[src/rtl/ldt_link_init_ctrl.sv]
// LDT link bring-up controller: decodes the CTL/CAD differential samples and sequences
// the link through OFF, ENABLE, WAIT_CTL, TRAIN and UP, dropping to FAULT on timeout or errors.
module ldt_link_init_ctrl #(
  parameter int WIDTH     = 8,
  parameter int SETTLE    = 16,
  parameter int SYNC_CNT  = 32,
  parameter int TIMEOUT   = 1024,
  parameter int ERR_LIMIT = 4
) (
  input  logic             CLK,
  input  logic             RST_N,
  input  logic             EN,
  input  logic             CTL_P,
  input  logic             CTL_N,
  input  logic [WIDTH-1:0] CAD_P,
  input  logic [WIDTH-1:0] CAD_N,
  output logic             BUF_EN,
  output logic [2:0]       STATE,
  output logic             LINK_UP,
  output logic [WIDTH-1:0] CAD_O,
  output logic             CTL_O,
  output logic             CAD_VLD,
  output logic [7:0]       ERR_CNT,
  output logic             PAIR_ERR
);

  // Counters only need to reach limit-1; the transition fires on that value.
  localparam int SETTLE_W = (SETTLE > 1)    ? $clog2(SETTLE)    : 1;
  localparam int RUN_W    = (SYNC_CNT > 1)  ? $clog2(SYNC_CNT)  : 1;
  localparam int TMO_W    = (TIMEOUT > 1)   ? $clog2(TIMEOUT)   : 1;
  localparam int ERR_W    = (ERR_LIMIT > 1) ? $clog2(ERR_LIMIT) : 1;

  typedef enum logic [2:0] {
    S_OFF      = 3'd0,
    S_ENABLE   = 3'd1,
    S_WAIT_CTL = 3'd2,
    S_TRAIN    = 3'd3,
    S_UP       = 3'd4,
    S_FAULT    = 3'd5
  } state_t;

  state_t               state_reg;
  state_t               state_next;
  logic [SETTLE_W-1:0]  settle_cnt_reg;
  logic [RUN_W-1:0]     run_cnt_reg;
  logic [TMO_W-1:0]     tmo_cnt_reg;
  logic [ERR_W-1:0]     err_run_reg;
  logic [WIDTH-1:0]     cad_reg;
  logic [WIDTH-1:0]     cad_next;
  logic [WIDTH-1:0]     cad_valid;
  logic                 ctl_reg;
  logic                 ctl_next;
  logic                 ctl_ok;
  logic                 cad_ok;
  logic                 all_ok;
  logic                 sync_hit;
  logic                 train_hit;
  logic                 tmo_hit;

  // An invalid pair (P == N) keeps the last decoded bit.
  generate
    for (genvar gi = 0; gi < WIDTH; gi++) begin : g_pair
      assign cad_valid[gi] = CAD_P[gi] ^ CAD_N[gi];
      assign cad_next[gi]  = cad_valid[gi] ? CAD_P[gi] : cad_reg[gi];
    end
  endgenerate

  assign ctl_ok    = CTL_P ^ CTL_N;
  assign ctl_next  = ctl_ok ? CTL_P : ctl_reg;
  assign cad_ok    = &cad_valid;
  assign all_ok    = cad_ok & ctl_ok;
  assign sync_hit  = all_ok & CTL_P;
  assign train_hit = all_ok & ~CTL_P;
  assign tmo_hit   = (tmo_cnt_reg == TMO_W'(TIMEOUT - 1));

  assign STATE = state_reg;
  assign CAD_O = cad_reg;
  assign CTL_O = ctl_reg;

  always_comb begin
    state_next = state_reg;
    if (!EN) begin
      state_next = S_OFF;
    end else begin
      case (state_reg)
        S_OFF:      state_next = S_ENABLE;
        S_ENABLE:   if (settle_cnt_reg == SETTLE_W'(SETTLE - 1)) state_next = S_WAIT_CTL;
        S_WAIT_CTL: begin
          if (sync_hit && (run_cnt_reg == RUN_W'(SYNC_CNT - 1))) state_next = S_TRAIN;
          else if (tmo_hit)                                    state_next = S_FAULT;
        end
        S_TRAIN: begin
          if (train_hit)    state_next = S_UP;
          else if (tmo_hit) state_next = S_FAULT;
        end
        S_UP:       if (!all_ok && (err_run_reg == ERR_W'(ERR_LIMIT - 1))) state_next = S_FAULT;
        S_FAULT:    state_next = S_FAULT;
        default:    state_next = S_OFF;
      endcase
    end
  end

  always_ff @(posedge CLK) begin
    if (!RST_N) begin
      state_reg      <= S_OFF;
      BUF_EN         <= 1'b0;
      LINK_UP        <= 1'b0;
      CAD_VLD        <= 1'b0;
      cad_reg        <= '0;
      ctl_reg        <= 1'b0;
      ERR_CNT        <= 8'd0;
      PAIR_ERR       <= 1'b0;
      settle_cnt_reg <= '0;
      run_cnt_reg    <= '0;
      tmo_cnt_reg    <= '0;
      err_run_reg    <= '0;
    end else begin
      state_reg <= state_next;
      BUF_EN    <= (state_next != S_OFF);
      LINK_UP   <= (state_next == S_UP);
      CAD_VLD   <= (state_next == S_UP) && all_ok;
      cad_reg   <= cad_next;
      ctl_reg   <= ctl_next;
      // Counter updates are suppressed while EN is low; the link just drops to OFF.
      if (EN) begin
        case (state_reg)
          S_OFF: begin
            settle_cnt_reg <= '0;
            err_run_reg    <= '0;
            ERR_CNT        <= 8'd0;
            PAIR_ERR       <= 1'b0;
          end
          S_ENABLE: begin
            settle_cnt_reg <= settle_cnt_reg + SETTLE_W'(1);
            run_cnt_reg    <= '0;
            tmo_cnt_reg    <= '0;
          end
          S_WAIT_CTL: begin
            tmo_cnt_reg <= tmo_cnt_reg + TMO_W'(1);
            run_cnt_reg <= sync_hit ? run_cnt_reg + RUN_W'(1) : '0;
          end
          S_TRAIN: begin
            tmo_cnt_reg <= tmo_cnt_reg + TMO_W'(1);
            err_run_reg <= '0;
          end
          S_UP: begin
            if (all_ok) begin
              err_run_reg <= '0;
            end else begin
              err_run_reg <= err_run_reg + ERR_W'(1);
              PAIR_ERR    <= 1'b1;
              if (ERR_CNT != 8'hFF) ERR_CNT <= ERR_CNT + 8'd1;
            end
          end
          default: ;
        endcase
      end
    end
  end

endmodule

[config.mk]
export PLATFORM = asap7
export DESIGN_NAME = ldt_link_init_ctrl
export DESIGN_NICKNAME = d
export VERILOG_FILES = /design/src/rtl/ldt_link_init_ctrl.sv
export SDC_FILE = /design/constraint.sdc
export NUM_CORES = 1
export LEC_CHECK = 0
export ABC_AREA = 0
export BUFFER_PORTS_ARGS = -buffer_cell BUFx3_ASAP7_75t_R
export CAP_MARGIN = 20
export CORE_MARGIN = 2.5
export CORE_UTILIZATION = 50
export CORNER = WC
export CTS_BUF_LIST = BUFx4_ASAP7_75t_R BUFx8_ASAP7_75t_R BUFx16f_ASAP7_75t_R
export CTS_CLUSTER_DIAMETER = 5
export DETAILED_ROUTE_END_ITERATION = 7
export GPL_TIMING_DRIVEN = 0
export PLACE_DENSITY = 0.73
export REMOVE_ABC_BUFFERS = 1
export SYNTH_ARGS = -nofsm -noshare
export SYNTH_HDL_FRONTEND = slang
export SYNTH_SLANG_ARGS = --single-unit
[constraint.sdc]
# times in ps, capacitances in fF
create_clock -name CLK -period 1110 [get_ports CLK]
set_input_delay 55.5 -clock CLK [delete_from_list [all_inputs] [get_ports CLK]]
set_output_delay 55.5 -clock CLK [all_outputs]
set_load 0.5 [all_outputs]
==> results of run 1 <==
-- path summary, 6_finish.rpt --
| path | start | to | slack [ps] | cells after the start |
|---|---|---|---|---|
| setup / recovery | STATE[1]$_SDFF_PN0_ | run_cnt_reg[4]$_SDFFE_PN0P_ | 620 | 5 |
| hold / removal | CTL_N | CTL_O$_SDFFE_PN0P_ | 19 | 3 |
| setup reg to reg | STATE[1]$_SDFF_PN0_ | run_cnt_reg[4]$_SDFFE_PN0P_ | 620 | 5 |
| hold reg to reg | ERR_CNT[7]$_SDFFE_PN0P_ | ERR_CNT[7]$_SDFFE_PN0P_ | 89 | 1 |
-- cell type report --
type	instances	area (um^2)	area share
clock buffer	7	0.860	0.0205
clock inverter	1	0.0583	0.00139
inverter	41	1.82	0.0434
multi-input combinational	191	20.6	0.489
sequential	45	13.1	0.312
tap	60	1.75	0.0416
timing repair buffer	44	3.85	0.0916
-- power by group through the flow --
stage / Sequential (mW) / Combinational, mW / Clock, mW
CTS: 0.0388 / 0.0103 / 0.0234
floorplan: 0.0403 / 0.00655 / 0
global placement: 0.0404 / 0.0102 / 0
global route: 0.0388 / 0.0107 / 0.0244
detailed placement: 0.0404 / 0.0102 / 0
finish: 0.0388 / 0.0102 / 0.0231
-- layer usage --
layer,part of all wire,routed length [um],vias up
M7,0,0,-
M6,0,0,0
M5,0.071,50,0
M4,0.065,46,37
M3,0.47,333,113
M2,0.39,274,1343
M1,-,-,1077
-- worst max-delay path, stage by stage, from the launching register on --
cell and delay [ps]:
DFFHQNx1 155, XNOR2x2 85, OR3x1 67, OR4x1 72
XOR2x2 54, AND3x1 36
-- placed cells by master (no fill, tap or decap) --
cell type  instances
AO221x1            1
NOR2x1             8
OR2x2              7
BUFx8              2
INVx2              3
AO22x1             2
XOR2x2            11
OR5x1              7
OA21x2             4
AND4x1            10
AND3x1            20
OR3x1             19
INVx1             39
AND2x4             1
BUFx4              5
XNOR2x2            8
OR5x2              1
AND4x2             2
AO221x2            1
NAND2x1           12
NOR3x1             1
AND5x1             1
MAJx2              9
AND2x2            21
OA211x2           12
BUFx3             44
AOI21x1            2
OR4x2              2
OAI21x1            9
AOI211x1           2
OR4x1              8
OR3x2              1
AO32x1             1
DFFHQNx1          45
AO21x1             7
OA31x2             1
-- kinds of logic (layout without fill, tap and decap cells) --
family	Yosys count	count (layout)	share of synthesized area
compound gates	42	42	0.135
xor+xnor	19	19	0.0832
fa+ha+maj	9	9	0.0323
buf+inv	54	93	0.0796
flops	45	45	0.358
simple gates	121	121	0.311
-- synth_stat cells (2+ instances only) --
| cell | instances | area (um^2) |
|---|---|---|
| DFFHQNx1 | 45 | 13.1 |
| INVx1 | 39 | 1.71 |
| AND2x2 | 21 | 1.84 |
| AND3x1 | 20 | 1.75 |
| OR3x1 | 19 | 1.66 |
| NAND2x1 | 12 | 1.05 |
| OA211x2 | 12 | 1.40 |
| XOR2x2 | 11 | 1.76 |
| AND4x1 | 10 | 1.02 |
| BUFx2 | 9 | 0.656 |
| MAJx2 | 9 | 1.18 |
| OAI21x1 | 9 | 1.05 |
| NOR2x1 | 8 | 0.700 |
| OR4x1 | 8 | 0.816 |
| XNOR2x2 | 8 | 1.28 |
| AO21x1 | 7 | 0.612 |
| OR2x2 | 7 | 0.612 |
| OR5x1 | 7 | 0.816 |
| OA21x2 | 4 | 0.408 |
| AND4x2 | 2 | 0.233 |
| AO22x1 | 2 | 0.262 |
| AOI211x1 | 2 | 0.350 |
| AOI21x1 | 2 | 0.233 |
| BUFx3 | 2 | 0.175 |
| INVx2 | 2 | 0.117 |
| OR4x2 | 2 | 0.233 |
-- metrics by stage --
| stage | cell area (um^2) | worst slack, ps | total power, mW | hold slack (ps) | cells |
|---|---|---|---|---|---|
| detailed placement | 41.1 | 622 | 0.0506 | 89.6 | 381 |
| finish | 42.0 | 620 | 0.0721 | 18.7 | 389 |
| CTS | 42.0 | 617 | 0.0725 | 16.6 | 389 |
| global placement | 41.1 | 615 | 0.0506 | 90.3 | 381 |
| global route | 42.0 | 604 | 0.0740 | 15.3 | 389 |
| floorplan | 35.5 | 651 | 0.0469 | 58.4 | 277 |
==> out/qor.yml, run 1 <==
outcome:
  status: "complete, no violations"
sta:
  maxSlewViolCount: 0
  hold_viol_final: 0
  post-route-min-period_ps: 490
  setup_violations: 0
  min_period_over_period: 0.442
  tightest_slew_ps: 176
  fin_setup_tns_ps: 0
  slew_headroom: 0.451
  fin_skew_ps: 6.10
  max_freq_ghz: 2.04
  rsz0062_at_grt: "no"
run:
  drv_cap: 0
drt:
  wl_per_cell_um: 1.81
  drcViolationCount: 0
  viasPerCell: 6.61
  vias: 2570
  final_antenna_net_count: 0
  wl_um: 705
  firstDrtPassIters: 4
  drt_iter0_drc: 50
placed_design:
  dpl.hpwl_um: 554
  port_buffers: 44
  place_congestion: 0.539
power_and_ir_drop:
  p_int_mw: 0.0549
  seq_power_share: 0.539
  p_leak_nw: 546
  power_frac_comb: 0.141
  power_switching_mw: 0.0166
  irDropWorstVdd_mv: 0.582
  switching_share: 0.230
  clockPowerShare: 0.320
  p_per_area_nw_per_um2: 1710
global_route:
  grt.overflow.total: 0
  grt_max_degree: 28
  grtUsagem3: 0.0922
  grt_pass1_vias: 2436
  m2_usage: 0.0947
  grt_util_m4: 0.0162
  grt_first_pass_wirelength_mm: 1.13
  grt_usage: 0.0471
  busiest_layer: "M2"
setup_path:
  worst-endpoint-arrival_ps: 553
  crit_type: "reg2reg"
  startpoint_type: "register"
  end_kind: "register"
  cp.required_ps: 1173
  crit_fanout: 15
synthesis:
  yosysUniqueCellTypes: 37
  seq_area_frac_synth: 0.358
  syn_area_um2: 36.6
  async_flop_share: 0
  ys_ff_latch: 45
  ys.flop_type: "DFFHQNx1"
  avgSynthCellArea_um2: 0.126
  synthCells: 290
  ys_warn_count: 1
finish:
  postLayoutCoreUtil: 0.612
  fillCellCount: 381
  n_antenna_cell: 0
  layout.nets: 349
  layout-drive-gt1-share: 0.410
  synthToLayoutAreaGrowth_pct: 14.8
  largest_register_ffs: 10
die:
  dieArea_um2: 184
  die_x_um: 13.6
  rows: 30
  die_h_um: 13.6
  core_area_um2: 68.7
  io_pins: 45
  start_util: 0.533
clock_network:
  cts_root_buf: "BUFx4"
  cts_setup_buffers: 0
  cts_tree: "done"
  clk_pin_slew_ps: 40
  clk_latency_ps: 82
  clock_sinks: 45
  h-tree-depth: 2
  clock_path_buffers: 2
  cts-resized-gates: 0
  holdBufCountCts: 0
  cts_made_buffers: 5
min_path:
  hp-class: "in2reg"
Note: power is estimated with default switching activity, not from simulation.
==> run 2: changes to the inputs <==
==> constraint.sdc (replaced) <==
# times in ps, capacitances in fF
create_clock -name CLK -period 485 [get_ports CLK]
set_input_delay 24.25 -clock CLK [delete_from_list [all_inputs] [get_ports CLK]]
set_output_delay 24.25 -clock CLK [all_outputs]
set_load 0.5 [all_outputs]
==> run 2 against run 1 <==
  * Clock skew is 0.23 ps lower
  * Clock power is 130% higher
  * Critical path depth stayed put
  * Non-clock buffer count is 3 higher
  * First-iteration DRC count stayed put
  * Design area is 0.62% higher
==> out/qor.yml, run 2 (synthesis gave the netlist of run 1 again) <==
finish:
  fillCellCount: 381  # unchanged
  fin_cells: 392  # +0.77%
  layout.cells.most_common_list: "44 x BUFx3, 43 x DFFHQNx1, 38 x INVx1, 21 x AND2x2, 20 x AND3x1"
  synthToLayoutAreaGrowth_pct: 15.5
  largest_register_ffs: 10  # unchanged
  n_antenna_cell: 0  # unchanged
  final_common_cell: "BUFx3"
  layout-drive-gt1-share: 0.425  # +0.0144
  layout.nets: 352  # +0.86%
setup_path:
  startpoint_type: "register"
  cp_common_cell: "AND2x2"
  cp.required_ps: 549  # -624 ps
  cp_slowest_cell: "DFFHQNx2"
  path_delay_family: "simple AND/OR/NAND/NOR gates"
  r2r_slack_ps: 14  # -606 ps
  end_kind: "register"
  crit_fanout: 15  # unchanged
  worst-endpoint-arrival_ps: 535  # -18 ps
  worstPathCellList: "AND2x2, OR5x1, OR3x1, XOR2x2, AND2x2"
  cpPeakStageDelay_ps: 142  # -13 ps
  crit_type: "reg2reg"
  crit_buf_inv: 0  # unchanged
sta:
  post-route-min-period_ps: 471  # -19.2 ps
  slew_headroom: 0.593  # +0.142
  maxSlewViolCount: 0  # unchanged
  setup_violations: 0  # unchanged
  min_period_over_period: 0.972  # +0.530
  fin_skew_ps: 5.86  # -0.235 ps
  fin_setup_tns_ps: 0  # unchanged
  hold_viol_final: 0  # unchanged
  tightest_slew_ps: 130  # -45.5 ps
  rsz0062_at_grt: "no"
  max_freq_ghz: 2.12  # +4.1%
die:
  io_pins: 45  # unchanged
  start_util: 0.533  # unchanged
  dieArea_um2: 184  # unchanged
  rows: 30  # unchanged
  die_h_um: 13.6  # unchanged
  die_x_um: 13.6  # unchanged
  core_area_um2: 68.7  # unchanged
clock_network:
  clk_latency_ps: 82  # about the same
  clk_pin_slew_ps: 39  # about the same
  clock_sinks: 45  # unchanged
  cts_made_buffers: 5  # unchanged
  h-tree-depth: 2  # unchanged
  cts_setup_buffers: 0  # unchanged
  clock_path_buffers: 2  # unchanged
  cts_tree: "done"
  cts_root_buf: "BUFx4"
drt:
  vias: 2573  # +0.12%
  wl_per_cell_um: 1.78  # -1.8%
  final_antenna_net_count: 0  # unchanged
  wl_m2_um: 272  # -0.73%
  m3_length_um: 332  # -0.30%
  firstDrtPassIters: 4  # unchanged
  wl_um: 698  # -0.99%
  drcViolationCount: 0  # unchanged
  m4WireLength_um: 45  # -2.2%
  viasPerCell: 6.56  # -0.65%
  drt_iter0_drc: 50  # unchanged
global_route:
  grt.overflow.total: 0  # unchanged
  grt_max_degree: 28  # unchanged
  grt_usage: 0.0471  # about the same
  grt_pass1_vias: 2449  # +0.53%
  grt_first_pass_wirelength_mm: 1.13  # +0.18%
placed_design:
  dpl.hpwl_um: 554  # unchanged
  place_congestion: 0.539  # unchanged
  port_buffers: 44  # unchanged
  dpl.cell_count: 381  # unchanged
min_path:
  hp-class: "in2reg"
power_and_ir_drop:
  irDropWorstVdd_mv: 1.32  # +130%
  p_per_area_nw_per_um2: 3880  # +130%
  p_leak_nw: 551  # +0.86%
run:
  drv_cap: 0  # unchanged
outcome:
  status: "complete, no violations"
-- run 2: cell types whose count changed in the layout (fill, tap and decap cells not counted) --
cell / delta
INVx2: +1
DFFHQNx2: +2
BUFx2: +3
DFFHQNx1: -2
INVx1: -1
-- run 2: area by class of cell --
cell class / instances / area [um^2] / area share
clock inverter: 1 / 0.0583 / 0.00138
multi-input combinational: 191 / 20.6 / 0.486
tap: 60 / 1.75 / 0.0414
clock buffer: 7 / 0.860 / 0.0203
inverter: 41 / 1.84 / 0.0434
timing repair buffer: 47 / 4.07 / 0.0962
sequential: 45 / 13.2 / 0.311
-- run 2: report_power, final --
group          switching (mW)  internal [mW]  leakage (nW)
combinational          0.0102         0.0125           418
clock                  0.0266         0.0258          15.6
sequential           0.000935         0.0877           117
total                  0.0378          0.126           551
-- run 2: worst register-to-register path: stages, from the launching register on --
cell and delay (ps):
DFFHQNx2 142, AND2x2 72, OR5x1 92, OR3x1 64, XOR2x2 55, AND2x2 28
-- run 2: path summary, 6_finish.rpt --
check | to | start | cells after the start
worst max-delay path | tmo_cnt_reg[7]$_SDFFE_PN0P_ | STATE[1]$_SDFF_PN0_ | 5
worst max register to register | tmo_cnt_reg[7]$_SDFFE_PN0P_ | STATE[1]$_SDFF_PN0_ | 5
worst min register to register | ERR_CNT[7]$_SDFFE_PN0P_ | ERR_CNT[7]$_SDFFE_PN0P_ | 1
worst min-delay path | CAD_O[0]$_SDFFE_PN0P_ | CAD_P[0] | 3
-- run 2: layer usage --
layer / track usage / vias to the layer above / share of wire
M7: 0 / - / 0
M4: 0.0149 / 38 / 0.064
M1: - / 1083 / -
M2: 0.0961 / 1339 / 0.39
M3: 0.0932 / 113 / 0.48
M5: 0.0250 / 0 / 0.069
M6: 0 / 0 / 0
-- run 2: repair_timing --
item                                    4_1_cts  5_1_grt
endpoints found under the hold margin        10        0
hold buffers                                  3        0
resized for setup                             3        0
endpoints found under the setup margin        3        0
-- run 2: through the flow --
| stage | area (um^2) | hold slack [ps] | utilization | power [mW] | setup WS (ps) |
|---|---|---|---|---|---|
| 3_5_place_dp | 41.1 | 79.7 | 0.599 | 0.115 | -3.00 |
| 4_1_cts | 42.3 | 3.86 | 0.616 | 0.166 | 15.5 |
| 2_1_floorplan | 35.5 | 27.1 | - | 0.107 | 26.0 |
| 5_1_grt | 42.3 | 0.917 | 0.616 | 0.169 | 3.38 |
| 3_3_place_gp | 41.1 | 79.7 | 0.599 | 0.115 | -9.61 |
| 6_report | 42.3 | 6.08 | 0.616 | 0.164 | 13.7 |
==> run 3: changes to the inputs <==
--- a/config.mk
+++ b/config.mk
@@ -8,11 +8,13 @@
 export ABC_AREA = 0
 export BUFFER_PORTS_ARGS = -buffer_cell BUFx3_ASAP7_75t_R
 export CAP_MARGIN = 20
+export CORE_ASPECT_RATIO = 0.6
 export CORE_MARGIN = 2.5
 export CORE_UTILIZATION = 50
 export CORNER = WC
 export CTS_BUF_LIST = BUFx4_ASAP7_75t_R BUFx8_ASAP7_75t_R BUFx16f_ASAP7_75t_R
 export CTS_CLUSTER_DIAMETER = 5
+export CTS_CLUSTER_SIZE = 20
 export DETAILED_ROUTE_END_ITERATION = 7
 export GPL_TIMING_DRIVEN = 0
 export PLACE_DENSITY = 0.73
==> run 3 against run 2 <==
  * Sequential share of layout area grew 0.52 points
  * Sequential power is essentially flat
  * Critical endpoint unchanged
  * Largest power group unchanged
  * Highest routed layer unchanged
  * Register-to-register slack lost 5 ps
  * Clock-buffer cell count shrank 2
  * Critical path type unchanged
  * Largest cell class unchanged
  * Setup slack lost 5.0 ps
  * Critical path depth is the same
==> out/qor.yml, run 3 (synthesis gave the netlist of run 1 again) <==
sta:
  maxSlewViolCount: 0  # unchanged
  hold_viol_final: 0  # unchanged
  tightest_slew_ps: 129  # -0.919 ps
  fin_skew_ps: 5.13  # -0.737 ps
  slew_headroom: 0.596  # +0.00287
  rsz0062_at_grt: "no"
  setup_ws_ps: 8.76  # -4.99 ps
  max_freq_ghz: 2.10  # -1.0%
  post-route-min-period_ps: 476  # +4.99 ps
  setup_violations: 0  # unchanged
  min_period_over_period: 0.982  # +0.0103
die:
  io_pins: 45  # unchanged
  start_util: 0.538  # +0.00468
  rows: 23  # -23%
  die_h_um: 11.6  # -14%
  die_x_um: 16.0  # +18%
  dieArea_um2: 187  # +1.5%
  core_area_um2: 68.1  # -0.87%
finish:
  n_antenna_cell: 0  # unchanged
  postLayoutCoreUtil: 0.611  # -0.00487
  layout-drive-gt1-share: 0.420  # -0.00476
  layout.nets: 353  # +0.28%
  layout.cells.most_common_list: "44 x BUFx3, 43 x DFFHQNx1, 39 x INVx1, 21 x AND2x2, 20 x AND3x1"
  fillCellCount: 378  # -0.79%
  fin_cells: 377  # -3.8%
  largest_register_ffs: 10  # unchanged
  final_common_cell: "BUFx3"
  synthToLayoutAreaGrowth_pct: 13.6
clock_network:
  clock_path_buffers: 2  # unchanged
  h-tree-depth: 2  # unchanged
  clock_sinks: 45  # unchanged
  cts_made_buffers: 5  # unchanged
  cts_tree: "done"
  cts_setup_buffers: 0  # unchanged
  cts_root_buf: "BUFx4"
  clk_pin_slew_ps: 37  # -2 ps
  clk_latency_ps: 82  # about the same
placed_design:
  place_congestion: 0.551  # +2.1%
  port_buffers: 44  # unchanged
  pre_cts_slack_ps: -1.33  # +1.67 ps
  dpl.cell_count: 367  # -3.7%
  dpl.hpwl_um: 591  # +6.7%
global_route:
  grt_usage: 0.0481  # +0.000977
  grtUsagem3: 0.0783  # -0.0149
  busiest_layer: "M2"
  grt_util_m4: 0.0336  # +0.0187
  grt_max_degree: 28  # unchanged
  grt_first_pass_wirelength_mm: 1.19  # +4.9%
  m2_usage: 0.111  # +0.0145
  grt_pass1_vias: 2443  # -0.24%
  grt.overflow.total: 0  # unchanged
setup_path:
  worst-endpoint-arrival_ps: 539  # +4 ps
  end_kind: "register"
  worstPathCellList: "AND2x2, OR5x1, OR3x1, XOR2x2, AND2x2"
  crit_type: "reg2reg"
  crit_fanout: 15  # unchanged
  cp_slowest_cell: "DFFHQNx2"
  cp_common_cell: "AND2x2"
  cpPeakStageDelay_ps: 141  # about the same
  cp.required_ps: 548  # about the same
  startpoint_type: "register"
power_and_ir_drop:
  p_int_mw: 0.115  # -8.4%
  clockPowerShare: 0.268  # -0.052
  power_switching_mw: 0.0374  # -0.89%
  p_per_area_nw_per_um2: 3690  # -5.1%
  irDropWorstVdd_mv: 2.70  # +100%
  switching_share: 0.244  # +0.0142
  power_frac_comb: 0.153  # +0.012
  p_leak_nw: 544  # -1.2%
  seq_power_share: 0.579  # +0.039
  p_total_mw: 0.153  # -6.7%
drt:
  final_antenna_net_count: 0  # unchanged
  firstDrtPassIters: 3  # -1
  wl_per_cell_um: 1.99  # +12%
  wl_um: 750  # +7.4%
  viasPerCell: 7.14  # +8.7%
  drcViolationCount: 0  # unchanged
  drt_iter0_drc: 81  # +62%
  vias: 2690  # +4.5%
min_path:
  hp-class: "in2reg"
outcome:
  status: "complete, no violations"
run:
  drv_cap: 0  # unchanged
-- run 3: metal layers --
metal  vias to the layer above  wire, um
M1                        1083         -
M2                        1412       317
M3                         165       298
M4                          30       109
M5                           0        25
M6                           0         0
M7                           -         0
-- run 3: cell type report --
type	instances	area [um^2]	share of cell area
Multi-Input combinational cell	191	20.6	0.495
Inverter	41	1.82	0.0438
Tap cell	46	1.34	0.0322
Clock inverter	1	0.0583	0.00140
Clock buffer	5	0.510	0.0123
Timing Repair Buffer	48	4.14	0.0995
Sequential cell	45	13.2	0.316
-- run 3: critical path, delay by kind of cell, from the launching register on --
family | cells | cell delay (ps)
DFF | 1 | 141
xor gates and xnor gates | 1 | 56
and+or+nand+nor | 4 | 257
-- run 3: power groups by stage --
stage          sequential [mW]  combinational, mW  clock (mW)
2_1_floorplan           0.0921             0.0146           0
5_1_grt                 0.0888             0.0246      0.0440
6_report                0.0888             0.0235      0.0411
4_1_cts                 0.0888             0.0235      0.0420
3_5_place_dp            0.0923             0.0231           0
3_3_place_gp            0.0923             0.0229           0
-- run 3: final timing paths --
check,startpoint,end,slack [ps],cells after the start
setup / recovery,STATE[1]$_SDFF_PN0_,tmo_cnt_reg[7]$_SDFFE_PN0P_,9,5
hold / removal,CAD_P[1],CAD_O[1]$_SDFFE_PN0P_,6,3
setup reg to reg,STATE[1]$_SDFF_PN0_,tmo_cnt_reg[7]$_SDFFE_PN0P_,9,5
hold reg to reg,ERR_CNT[7]$_SDFFE_PN0P_,ERR_CNT[7]$_SDFFE_PN0P_,91,1
-- run 3: per-stage QoR --
stage                     hold slack (ps)  TNS, ps  area (um^2)
after floorplan                      27.1        0         35.5
after global placement               78.7    -1.46         40.7
after detailed placement             80.4    -1.33         40.7
after CTS                            1.36        0         41.5
after global routing                 2.72        0         41.6
final                                5.53        0         41.6
-- run 3: timing repair --
| item | 4_1_cts | 5_1_grt |
|---|---|---|
| endpoints found under the setup margin | 2 | 4 |
| hold endpoints to repair | 11 | 1 |
| resized for setup | 1 | 1 |
| hold buffers | 3 | 1 |
